$ cat src/rtl/shoot_sequencer.sv
`default_nettype none
// ============================================================================
// Module   : shoot_sequencer
// Purpose  : One-shot launcher trigger servo sequencer: fire frames, dwell,
//            rest frames.
// Revision : 1.0
// ============================================================================
module shoot_sequencer #(
    parameter int PERIOD_CYC   = 1000000,
    parameter int FIRE_WIDTH   = 90000,
    parameter int REST_WIDTH   = 50000,
    parameter int FIRE_FRAMES  = 100,
    parameter int REST_FRAMES  = 100,
    parameter int HOLD_CYC     = 100000000,
    parameter int DEBOUNCE_CYC = 1000000
) (
    input  logic       clock,
    input  logic       resetn,
    input  logic       button,
    input  logic       abort,
    output logic       servo_pwm,
    output logic       busy,
    output logic       done,
    output logic [1:0] state_o
);

    localparam int PW   = (PERIOD_CYC > 1) ? $clog2(PERIOD_CYC) : 1;
    localparam int MAXF = (FIRE_FRAMES > REST_FRAMES) ? FIRE_FRAMES : REST_FRAMES;
    localparam int FW   = (MAXF > 1) ? $clog2(MAXF) : 1;
    localparam int HW   = (HOLD_CYC > 1) ? $clog2(HOLD_CYC) : 1;
    localparam int DW   = (DEBOUNCE_CYC > 1) ? $clog2(DEBOUNCE_CYC) : 1;

    localparam logic [PW-1:0] PCNT_LAST  = PW'(PERIOD_CYC - 1);
    localparam logic [PW-1:0] FIRE_W     = PW'(FIRE_WIDTH);
    localparam logic [PW-1:0] REST_W     = PW'(REST_WIDTH);
    localparam logic [FW-1:0] FIRE_LAST  = FW'(FIRE_FRAMES - 1);
    localparam logic [FW-1:0] REST_LAST  = FW'(REST_FRAMES - 1);
    localparam logic [HW-1:0] HOLD_LAST  = HW'(HOLD_CYC - 1);
    localparam logic [DW-1:0] DCNT_LAST  = DW'(DEBOUNCE_CYC - 1);

    typedef enum logic [1:0] {
        S_IDLE   = 2'd0,
        S_FIRE   = 2'd1,
        S_HOLD   = 2'd2,
        S_RETURN = 2'd3
    } state_t;

    state_t        state_q;
    logic [PW-1:0] pcnt_q;
    logic [FW-1:0] fcnt_q;
    logic [HW-1:0] hcnt_q;
    logic          pwm_q;
    logic          done_q;

    logic          sync1_q;
    logic          sync2_q;
    logic [DW-1:0] dcnt_q;
    logic [DW-1:0] dcnt_d;
    logic          armed_q;
    logic          armed_d;
    logic          press_evt;

    // Counter saturates at the threshold; armed guarantees one event per press.
    always_comb begin
        dcnt_d    = dcnt_q;
        armed_d   = armed_q;
        press_evt = 1'b0;
        if (sync2_q) begin
            dcnt_d  = '0;
            armed_d = 1'b1;
        end else if (dcnt_q == DCNT_LAST) begin
            press_evt = armed_q;
            armed_d   = 1'b0;
        end else begin
            dcnt_d = dcnt_q + DW'(1);
        end
    end

    always_ff @(posedge clock) begin
        if (!resetn) begin
            sync1_q <= 1'b1;
            sync2_q <= 1'b1;
            dcnt_q  <= '0;
            armed_q <= 1'b0;
        end else begin
            sync1_q <= button;
            sync2_q <= sync1_q;
            dcnt_q  <= dcnt_d;
            armed_q <= armed_d;
        end
    end

    always_ff @(posedge clock) begin
        if (!resetn) begin
            state_q <= S_IDLE;
            pcnt_q  <= '0;
            fcnt_q  <= '0;
            hcnt_q  <= '0;
            pwm_q   <= 1'b0;
            done_q  <= 1'b0;
        end else begin
            done_q <= 1'b0;
            pwm_q  <= ((state_q == S_FIRE)   && (pcnt_q < FIRE_W)) ||
                      ((state_q == S_RETURN) && (pcnt_q < REST_W));
            case (state_q)
                S_IDLE: begin
                    if (press_evt) begin
                        state_q <= S_FIRE;
                        pcnt_q  <= '0;
                        fcnt_q  <= '0;
                    end
                end
                S_FIRE: begin
                    if (abort) begin
                        // Cut any fire pulse short so it never merges into the rest pulse.
                        state_q <= S_RETURN;
                        pcnt_q  <= '0;
                        fcnt_q  <= '0;
                        pwm_q   <= 1'b0;
                    end else if (pcnt_q == PCNT_LAST) begin
                        pcnt_q <= '0;
                        fcnt_q <= fcnt_q + FW'(1);
                        if (fcnt_q == FIRE_LAST) begin
                            state_q <= S_HOLD;
                            hcnt_q  <= '0;
                        end
                    end else begin
                        pcnt_q <= pcnt_q + PW'(1);
                    end
                end
                S_HOLD: begin
                    if (abort || (hcnt_q == HOLD_LAST)) begin
                        state_q <= S_RETURN;
                        pcnt_q  <= '0;
                        fcnt_q  <= '0;
                    end else begin
                        hcnt_q <= hcnt_q + HW'(1);
                    end
                end
                S_RETURN: begin
                    if (pcnt_q == PCNT_LAST) begin
                        pcnt_q <= '0;
                        fcnt_q <= fcnt_q + FW'(1);
                        if (fcnt_q == REST_LAST) begin
                            state_q <= S_IDLE;
                            done_q  <= 1'b1;
                        end
                    end else begin
                        pcnt_q <= pcnt_q + PW'(1);
                    end
                end
                default: state_q <= S_IDLE;
            endcase
        end
    end

    assign servo_pwm = pwm_q;
    assign done      = done_q;
    assign busy      = (state_q != S_IDLE);
    assign state_o   = state_q;

endmodule
`default_nettype wire

$ cat config.mk
export PLATFORM = asap7
export DESIGN_NAME = shoot_sequencer
export DESIGN_NICKNAME = d
export VERILOG_FILES = /design/src/rtl/shoot_sequencer.sv
export SDC_FILE = /design/constraint.sdc
export NUM_CORES = 1
export LEC_CHECK = 0
export BUFFER_PORTS_ARGS = -buffer_cell BUFx2_ASAP7_75t_R
export CORE_UTILIZATION = 35
export CORNER = WC
export CTS_BUF_LIST = BUFx8_ASAP7_75t_R
export DETAILED_ROUTE_END_ITERATION = 7
export PLACE_DENSITY = 0.62
export SLEW_MARGIN = 20
export SYNTH_ARGS = -nofsm -noshare
export SYNTH_HDL_FRONTEND = slang
export SYNTH_SLANG_ARGS = --single-unit
$ cat constraint.sdc
# times in ps, capacitances in fF
create_clock -name clock -period 805 [get_ports clock]
set_input_delay 0 -clock clock [delete_from_list [all_inputs] [get_ports clock]]
set_output_delay 0 -clock clock [all_outputs]
set_load 10 [all_outputs]
# Word-level counts from Yosys, hierarchy flattened
# Index checks and enable logic that the tools add are counted.
[word_totals] reg_bits=81 in_bits=4 output_inout_bits=5 elab_cells=77
[op_classes] n_addsub=4 magnitude_cmp=2 eq_ne=17 muxes=30 n_bitwise=1 n_reduce_logical=13
[op_table] operator="$mux W27" n=4
[op_table] operator="$mux W20" n=4
[op_table] operator="$pmux W20 S4" n=1
[op_table] operator="$pmux W27 S2" n=1
[op_table] operator="$add A20 B1 Y20 const B" n=2
[op_table] operator="$eq A20 B20 Y1 const B" n=2
[op_table] operator="$mux W7" n=4
[op_table] operator="$pmux W7 S4" n=1
[op_table] operator="$add A27 B1 Y27 const B" n=1
[op_table] operator="$eq A27 B27 Y1 const B" n=1
[op_table] operator="$lt A20 B16 Y1 const B" n=1
[op_table] operator="$lt A20 B17 Y1 const B" n=1
[op_table] operator="$mux W2" n=7
[op_table] operator="$ne A2 B1 Y1 const B" n=4
[op_table] operator="$ne A2 B2 Y1 const B" n=4
[op_table] operator="$pmux W2 S4" n=1
[op_table] operator="$add A7 B1 Y7 const B" n=1
[op_table] operator="$eq A7 B7 Y1 const B" n=1
[op_table] operator="$mux W1" n=7
[op_table] operator="$ne A3 B2 Y1 const B" n=2
[op_table] operator="$reduce_and A6 Y1" n=1
[op_table] operator="$reduce_bool A2 Y1" n=3
[op_table] operator="$reduce_and A5 Y1" n=1
[op_table] operator="$eq A2 B2 Y1 const B" n=2
[op_table] operator="other kinds (8)" n=10

# Logic depth before layout (Yosys ltp)
# Gate-level depths: netlist of run 1.
[depth] ltp_word=5 ltp_mapped=10

# Worst setup path after synthesis of run 1
# No wires, ideal clock.
[synth_path] path_type="register to register" from="register dcnt_q[1]" to="register fcnt_q[3]" setup_time_ps=26.9 t_arrival_ps=553.3 t_required_ps=778.1 slack_ps=224.9 stages_incl_launch_ff=10 n_path_buf=2 cell_sequence="DFFHQNx1 > OR4x1 > OR3x1 > OR3x1 > OA211x2 > BUFx6f > OR5x1 > NAND2x1 > OA211x2 > BUFx6f"
[synth_via] elab_chain_len=5
[synth_rtl] element="from (decl)" line="57" text="logic [DW-1:0] dcnt_q;"
[synth_rtl] element="from (signal assigned)" line="88" text="dcnt_q <= dcnt_d;"
[synth_rtl] element="$eq A20 B20 Y1" line="71" text="end else if (dcnt_q == DCNT_LAST) begin"
[synth_rtl] element="$mux W1" line="71"
[synth_rtl] element="$mux W1" line="68" text="if (sync2_q) begin"
[synth_rtl] element="$ne A2 B2 Y1 (no source line)"
[synth_rtl] element="$reduce_and A2 Y1 (no source line)"
[synth_rtl] element="to (signal assigned)" line="122" text="fcnt_q <= fcnt_q + FW'(1);"
[synth_rtl] element="to (signal assigned)" line="143" text="fcnt_q <= fcnt_q + FW'(1);"
[synth_rtl] element="to (decl)" line="50" text="logic [FW-1:0] fcnt_q;"
# Every way passes these cells.
# A chain may end at the register's enable or synchronous reset.

# Worst setup path in the final report of run 1
[layout_path] from="register dcnt_q[1]" to="register pcnt_q[11]"
[layout_via] elab_chain_len=5
[layout_rtl] element="$eq A20 B20 Y1" line="71"
[layout_rtl] element="$mux W1" line="71"
[layout_rtl] element="$mux W1" line="68"
[layout_rtl] element="$ne A2 B2 Y1 (no source line)"
[layout_rtl] element="$reduce_and A2 Y1 (no source line)"
[layout_rtl] element="to (signal assigned)" line="128" text="pcnt_q <= pcnt_q + PW'(1);"
[layout_rtl] element="to (signal assigned)" line="149" text="pcnt_q <= pcnt_q + PW'(1);"
[layout_rtl] element="to (decl)" line="49" text="logic [PW-1:0] pcnt_q;"
# Every way passes these cells.

==> results of run 1 <==
[cells in the final DEF, fill, tap and decap left out, drive strengths merged, types with 15 or more instances in the layout]
cell / instances
OR2: 19
DFFHQN: 81
OA211: 20
AND2: 22
NAND2: 15
OAI21: 29
OR4: 24
AND3: 38
BUF: 24
INV: 40
NOR2: 18
OR3: 36
AO21: 17
[cell type report]
type	instances	area, um^2
clock buffers	10	1.75
repair buffers	14	1.05
inverters	35	1.53
well taps	96	2.80
clock inverters	5	0.292
multi-input cells	309	32.6
fillers	820	106
flip-flops and latches	81	23.6
[flip-flops by register name, indices dropped and copies added, names as in the netlist]
signal,cells
servo_pwm,1
fcnt_q,7
sync1_q,1
done,1
dcnt_q,20
hcnt_q,27
armed_q,1
sync2_q,1
pcnt_q,20
state_o,2
[worst max-delay path, delay by kind of cell, from the launching register on]
family | cells | cell delay (ps)
compound gates | 2 | 141
flops | 1 | 98
simple gates | 5 | 361
[layer usage]
metal,track usage (%),vias to the layer above
M7,0,-
M6,0,0
M5,1.96,0
M4,1.66,17
M3,10.2,107
M2,12.8,2138
M1,-,1608
[stage by stage]
stage | cells | hold WS [ps] | util [%] | instance area, um^2
final | 550 | 9.22 | 37.4 | 63.7
after global routing | 550 | 10.0 | 37.4 | 63.7
after CTS | 548 | 8.75 | 37.3 | 63.5
after detailed placement | 529 | 44.2 | 36.0 | 61.2
after global placement | 529 | 43.3 | 36.0 | 61.2
after floorplan | 461 | 16.4 | - | 60.7
[cell families (layout without fill, tap and decap cells)]
logic type             count (synthesis)  after routing
AO/OA/AOI/OAI                         90             90
XOR/XNOR                              15             15
buffers and inverters                 71             64
flip-flops                            81             81
AND/OR/NAND/NOR                      204            204
[power by group]
group	total, W	internal, W	switching (W)
Combinational	0.00000364	0.00000112	0.00000198
Clock	0.0000661	0.0000343	0.0000318
Sequential	0.0000944	0.0000940	0.000000138
[Yosys cell counts, types with 2 or more instances]
cell / n
BUFx6f: 2
DFFHQNx1: 81
AOI211x1: 6
OR3x1: 36
BUFx2: 24
NOR3x1: 4
AO21x1: 17
BUFx3: 10
OR2x2: 19
OA211x2: 20
AND3x1: 37
AOI21x1: 5
AND4x1: 12
AND2x2: 21
NAND3x1: 2
XNOR2x2: 3
AO31x2: 4
XOR2x2: 12
INVx1: 35
OAI21x1: 29
OR4x1: 24
AND5x1: 6
OR5x1: 8
NAND2x1: 15
OA21x2: 7
NOR2x1: 18
[what timing repair did]
| action | 4_1_cts | 5_1_grt |
|---|---|---|
| hold buffers | 4 | 0 |
| hold endpoints to repair | 6 | 0 |
| gates resized for setup | 0 | 0 |
[path summary, 6_finish.rpt]
| check | endpoint | depth (start not counted) |
|---|---|---|
| setup / recovery | pcnt_q[11] | 7 |
| setup reg to reg | pcnt_q[11] | 7 |
| hold reg to reg | sync2_q | 1 |
| hold / removal | state_o[1] | 5 |
==> impl_metrics.tcl, run 1 <==
set metrics [dict create \
    finalSetupViolCount 0 \
    ys.flop_type "DFFHQNx1" \
    crit_start "dcnt_q[1]" \
    ant_nets 0 \
    wl_m3_um 472 \
    ys_ff_latch 81 \
    drtPass1Iterations 3 \
    yosysSeqAreaShare_pct 38.9 \
    drcViolationCount 0 \
    grt_use_total_pct 5.43 \
    synth.distinct_cells 30 \
    io_pins 9 \
    root_buffer "BUFx8" \
    area_growth_pct 4.90 \
    gp_congestion 0.534 \
    tightest_slew_ps 227 \
    overflow 0 \
    cts_tree "done" \
    yosysWarnings 1 \
    synthCells 461 \
    core_area_um2 170 \
    port_buffers 8 \
    required_ps 875 \
    dieHeight_um 15.2 \
    drv_cap 0 \
    clkTransAtPathRegs_ps 24 \
    cts_buffers 9 \
    drt_iter0_markers 94 \
    drt_wl_total_um 977 \
    ys_top_cells_by_area "DFFHQNx1, OAI21x1, AND3x1, OR3x1, OR4x1" \
    synth_xor_area_share_pct 3.96 \
    critPathKind "reg2reg" \
    final-max-slew-violation-count 0 \
    start_kind "flop" \
    fp.dieW_um 15.2 \
    ir_worst_vdd_uv 890 \
    fin_nets 454 \
    worstSetupEndpointType "flop" \
    htree_num_levels 3 \
    period_minus_slack_ps 612 \
    setup_ws_ps 193 \
    holdCritStartpoint "abort" \
    rrSetupSlack_ps 193 \
    holdCritPathClass "in2reg" \
    synth_fa_ha_area_share_pct 0 \
    clock_latency_ps 78 \
    fmax_mhz 1630 \
    min_period_over_period_pct 76.0 \
    relSlewSlack_pct 29.0 \
    cp_cell_sequence "OR4x1 > OR3x1 > OR3x1 > OA211x2 > OR3x1 > AND2x4 > OA211x2" \
    top_layer "M5" \
    postCtsSetupBuffers 0 \
    synth_comb_area_leader "simple AND/OR/NAND/NOR gates" \
    grt_pass1_vias 3650 \
    status "complete, no violations" \
    final_hold_viol_count 0 \
    rsz0062_at_grt "no" \
    slowest_delay_ps 98 \
    timing.rr.start "dcnt_q[1]" \
    netlist_area_um2 60.7 \
    avgSynthCellArea_um2 0.132 \
    cts_buffer_depth 2 \
    post-place-ws_ps 185 \
    clock_sinks 81 \
    layout-drive-gt1-share_pct 25.8 \
    antenna_cells 0 \
    cp.arrival_ps 682 \
    fp.dieArea_um2 230 \
    setup_tns_ps 0 \
    vias_per_cell 7.04 \
    syn-num-nets 465 \
    wl_m4_um 49 \
    crit_fanout 17 \
    worst_path_most_repeated_cell "OR3x1" \
    grt_first_pass_wirelength_um 1630 \
    yosys.area_share.simple_pct 31.8 \
    wl_m2_um 434 \
    vias 3870 \
    dp_hpwl_um 678 \
    grt_max_degree 21 \
    powerDensity_mw_per_mm2 2580 \
    synth.largest_area_cell "DFFHQNx1" \
    std_cell_rows 48 \
    avgRoutedWirePerCell_um 1.78 \
    synth_compound_area_share_pct 18.0 \
    finalPower_w 0.000164 \
    async_flop_share_pct 0 \
    netlist.area_leader.share_pct 38.9 \
    fin_skew_ps 5.22 \
    worst_path_max_delay_cell "DFFHQNx1" \
    leakagePower_nw 786 \
    initial_utilization_pct 35.7 \
]
No activity file was read; power rests on OpenSTA's default activity.
==> run 2: changes to the inputs <==
PLACE_DENSITY = 0.64   (was 0.62)
clock period = 560 ps   (was 805 ps; I/O delays follow)
==> impl_metrics.tcl, run 2 (same netlist as run 1, synthesis figures left out) <==
set metrics [dict create \
    grt_use_total_pct 5.69 \
    clock_sinks 81 \
    dp_hpwl_um 754 \
    cts_tree "done" \
    required_ps 618 \
    utilization_pct 39.6 \
    avgRoutedWirePerCell_um 1.72 \
    initial_utilization_pct 35.7 \
    area_growth_pct 10.9 \
    gp_congestion 0.539 \
    regMostFlops "hcnt_q" \
    htree_num_levels 3 \
    fin_area_um2 67.3 \
    largestRegisters "hcnt_q (27), dcnt_q (20), pcnt_q (20)" \
    leakagePower_nw 868 \
    crit_fanout 12 \
    final_hold_viol_count 0 \
    min_period_over_period_pct 96.6 \
    drt_iter0_markers 106 \
    drcViolationCount 0 \
    critPathKind "reg2reg" \
    fp.dieW_um 15.2 \
    start_kind "flop" \
    overflow 0 \
    final_cells 597 \
    postPlaceCellArea_um2 64.8 \
    relSlewSlack_pct 57.9 \
    cts_buffers 9 \
    dp_cells 578 \
    layout_common_cells "DFFHQNx1, BUFx2, AND3x1" \
    grt_first_pass_wirelength_um 1720 \
    worstSetupEndpointType "flop" \
    port_buffers 8 \
    cts_buffer_depth 2 \
    finalPower_w 0.000240 \
    fmax_mhz 1850 \
    post-place-ws_ps 22.4 \
    cp.arrival_ps 599 \
    vias 4112 \
    std_cell_rows 48 \
    fin_nets 502 \
    status "complete, no violations" \
    core_area_um2 170 \
    io_pins 9 \
    clock_latency_ps 77 \
    reg2regPathDepth 7 \
    hold_path_depth 5 \
    ir_worst_vdd_uv 1220 \
    rsz0062_at_grt "no" \
    drt_wl_total_um 1030 \
    powerDensity_mw_per_mm2 3560 \
    holdCritPathClass "in2reg" \
    vias_per_cell 6.89 \
    timing.rr.start "dcnt_q[3]" \
    setup_ws_ps 19.2 \
    period_minus_slack_ps 541 \
    postCtsSetupBuffers 0 \
    dieHeight_um 15.2 \
    drv_cap 0 \
    finalSetupViolCount 0 \
    largest_register_ffs 27 \
    final_common_cell "DFFHQNx1" \
    crit_start "dcnt_q[3]" \
    root_buffer "BUFx8" \
    clkTransAtPathRegs_ps 24 \
    drtPass1Iterations 3 \
    antenna_cells 0 \
    grt_max_degree 21 \
    nFillCells 784 \
    ant_nets 0 \
    tightest_slew_ps 135 \
    layout-drive-gt1-share_pct 33.1 \
    final-max-slew-violation-count 0 \
    fp.dieArea_um2 230 \
    holdCritStartpoint "abort" \
    fin_skew_ps 4.83 \
    grt_pass1_vias 3875 \
]
## run 2: cell count changes in the layout (fill, tap and decap cells not counted), sizes merged
cell	previous run	this run
BUF	24	73
INV	40	38
## run 2: worst max-delay path, stage by stage (launching register included)
cell and delay, ps:
DFFHQNx1 85, OR4x1 68, OR3x1 52, OR3x1 46, OA211x2 77, OR3x1 97
XOR2x2 66, AND2x2 28
## run 2: final timing paths
check	slack, ps	to
max reg2reg	19	pcnt_q[10]
max	19	pcnt_q[10]
min reg2reg	66	sync2_q
min	11	state_o[1]
## run 2: timing repair
action / 4_1_cts / 5_1_grt
hold endpoints to repair: 8 / 0
setup endpoints to repair: 0 / 0
hold buffers: 5 / 0
gates resized for setup: 0 / 0
## run 2: cell type report
class / instances / area [um^2] / area share [%]
multi-input combinational: 309 / 32.6 / 48.5
sequential: 81 / 23.6 / 35.1
timing repair buffer: 62 / 4.62 / 6.86
tap: 96 / 2.80 / 4.16
clock buffer: 11 / 1.92 / 2.86
inverter: 35 / 1.53 / 2.27
clock inverter: 3 / 0.204 / 0.303
## run 2: power by group
| group | switching, W | internal [W] | total (W) | leakage [nW] |
|---|---|---|---|---|
| sequential | 0.000000163 | 0.000135 | 0.000136 | 205 |
| combinational | 0.00000297 | 0.00000186 | 0.00000545 | 624 |
| clock | 0.0000452 | 0.0000535 | 0.0000987 | 39.1 |
| total | 0.0000483 | 0.000191 | 0.000240 | 868 |
## run 2: stage by stage
step / setup TNS [ps] / hold WS (ps)
after floorplan: -45.0 / 16.4
after global placement: 0 / 44.3
after detailed placement: 0 / 44.4
after CTS: 0 / 10.6
after global routing: 0 / 9.10
final: 0 / 11.2
## run 2: routing by layer
metal | track usage (%) | vias up | wire length, um
M7 | 0 | - | 0
M6 | 0 | 0 | 0
M5 | 1.45 | 0 | 16
M4 | 2.05 | 13 | 64
M3 | 11.3 | 149 | 516
M2 | 12.9 | 2247 | 430
M1 | - | 1703 | -
==> run 3: changes to the inputs <==
CTS_BUF_LIST = BUFx2_ASAP7_75t_R   (was BUFx8_ASAP7_75t_R)
REMOVE_ABC_BUFFERS = 1   (was not set)
==> impl_metrics.tcl, run 3 (same netlist as run 1, synthesis figures left out) <==
set metrics [dict create \
    status "complete, no violations" \
    grt_use_m3_pct 11.1 \
    min_to "pcnt_q[15]" \
    setup_ws_ps 13.9 \
    drcViolationCount 0 \
    holdCritPathClass "in2reg" \
    relSlewSlack_pct 56.1 \
    drt_iter0_markers 44 \
    r2r-end "pcnt_q[19]" \
    dieHeight_um 15.2 \
    core_area_um2 170 \
    cts_buffers 9 \
    vias 4155 \
    ir_worst_vdd_uv 727 \
    fmax_mhz 1830 \
    start_kind "flop" \
    tightest_slew_ps 141 \
    post-place-ws_ps -8.32 \
    clkTransAtPathRegs_ps 60 \
    grt_first_pass_wirelength_um 1700 \
    worst_path_most_repeated_cell "OR4x1" \
    period_minus_slack_ps 546 \
    switching_power_w 0.0000474 \
    cp.arrival_ps 625 \
    power.internal_w 0.000151 \
    grt_max_degree 21 \
    area_growth_pct 11.3 \
    powerDensity_mw_per_mm2 2950 \
    initial_utilization_pct 35.7 \
    worst_path_max_delay_cell "OR5x1" \
    clock_sinks 81 \
    crit_family "simple AND/OR/NAND/NOR gates" \
    crit_fanout 4 \
    drv_cap 0 \
    vias_per_cell 6.75 \
    cts_tree "done" \
    final_common_cell "BUFx2" \
    leakagePower_nw 865 \
    timing.rr.start "pcnt_q[0]" \
    dp_hpwl_um 727 \
    busiest_layer "M2" \
    cp_cell_sequence "OR5x1 > BUFx3 > OR4x1 > OR4x1 > OR2x2 > OR3x1 > XNOR2x2 > AND2x2" \
    rrSetupSlack_ps 14 \
    antenna_cells 0 \
    finalSetupViolCount 0 \
    grt_use_total_pct 5.59 \
    reg2regPathDepth 8 \
    path_buf_inv 1 \
    pwr-share-clk_pct 29.8 \
    swShare_pct 23.8 \
    final-max-slew-violation-count 0 \
    required_ps 639 \
    layout-drive-gt1-share_pct 35.8 \
    worstSetupEndpointType "flop" \
    drtPass1Iterations 4 \
    fin_nets 520 \
    largestRegisters "hcnt_q (27), dcnt_q (20), pcnt_q (20)" \
    std_cell_rows 48 \
    drt_wl_total_um 1030 \
    regMostFlops "hcnt_q" \
    m4_usage_pct 1.29 \
    overflow 0 \
    fin_skew_ps 11.8 \
    critPathKind "reg2reg" \
    clock_latency_ps 103 \
    min_period_over_period_pct 97.5 \
    use_m2_pct 12.7 \
    fp.dieArea_um2 230 \
    cts_buffer_depth 2 \
    layout_common_cells "BUFx2, DFFHQNx1, AND3x1" \
    pwr-share-comb_pct 2.9 \
    finalPower_w 0.000200 \
    final_hold_viol_count 0 \
    port_buffers 8 \
    hold_path_depth 5 \
    root_buffer "BUFx2" \
    gp_congestion 0.515 \
    slowest_delay_ps 96 \
    grt_pass1_vias 3906 \
    holdCritStartpoint "resetn" \
    ant_nets 0 \
    htree_num_levels 3 \
    pwr-share-seq_pct 67.3 \
    io_pins 9 \
    fp.dieW_um 15.2 \
    avgRoutedWirePerCell_um 1.66 \
    largest_register_ffs 27 \
]
-- run 3: cell types whose count changed in the layout (fill, tap and decap cells not counted), sizes merged --
cell   change
BUF       +15
INV        +3
OA211      +1
-- run 3: layout make-up --
type	instances	area [um^2]
clock buffers	9	0.656
multi-input cells	310	32.8
well taps	96	2.80
fillers	821	103
clock inverters	6	0.365
repair buffers	79	5.82
flip-flops and latches	81	23.6
inverters	35	1.53
-- run 3: power groups by stage --
stage	Sequential (W)	Combinational [W]	Clock [W]
3_3_place_gp	0.000140	0.00000499	0
2_1_floorplan	0.000140	0.00000351	0
5_1_grt	0.000134	0.00000616	0.0000649
3_5_place_dp	0.000140	0.00000502	0
6_report	0.000134	0.00000583	0.0000594
4_1_cts	0.000134	0.00000577	0.0000607
-- run 3: per-stage QoR --
step	instance area [um^2]	std cells	utilization, %	setup TNS (ps)	hold WS (ps)
after floorplan	57.8	425	-	-64.4	-8.23
final	67.5	616	39.7	0	31.9
after CTS	66.8	607	39.3	0	3.16
after global routing	67.5	616	39.7	-1.50	20.4
after detailed placement	65.0	581	38.2	-8.32	45.3
after global placement	65.0	581	38.2	-2.85	43.8
-- run 3: worst register-to-register path, delay by kind of cell, from the launching register on --
kind          cells  stage delay (ps)
xor+xnor          1               46
simple gates      6              343
flops             1               93
buf+inv           1               41
-- run 3: worst max path at each step --
stage	start	endpoint	slack [ps]	depth (start not counted)
3_3_place_gp	dcnt_q[1]	pcnt_q[10]	-3	7
3_5_place_dp	dcnt_q[1]	pcnt_q[10]	-8	7
6_report	pcnt_q[0]	pcnt_q[19]	14	8
5_1_grt	pcnt_q[0]	pcnt_q[18]	-2	8
2_1_floorplan	dcnt_q[1]	pcnt_q[10]	-9	7
4_1_cts	dcnt_q[1]	pcnt_q[14]	1	8
-- run 3: metal layers --
metal	up-vias	wire length, um
M5	0	23
M7	-	0
M3	132	516
M1	1743	-
M4	21	51
M6	0	0
M2	2259	433
-- run 3: what timing repair did --
item | CTS | global route
setup endpoints to repair | 1 | 11
hold buffers | 9 | 1
setup buffers | 2 | 7
endpoints found under the hold margin | 10 | 1
pin swaps | 1 | 6
resized for setup | 1 | 2
gates cloned | 0 | 1
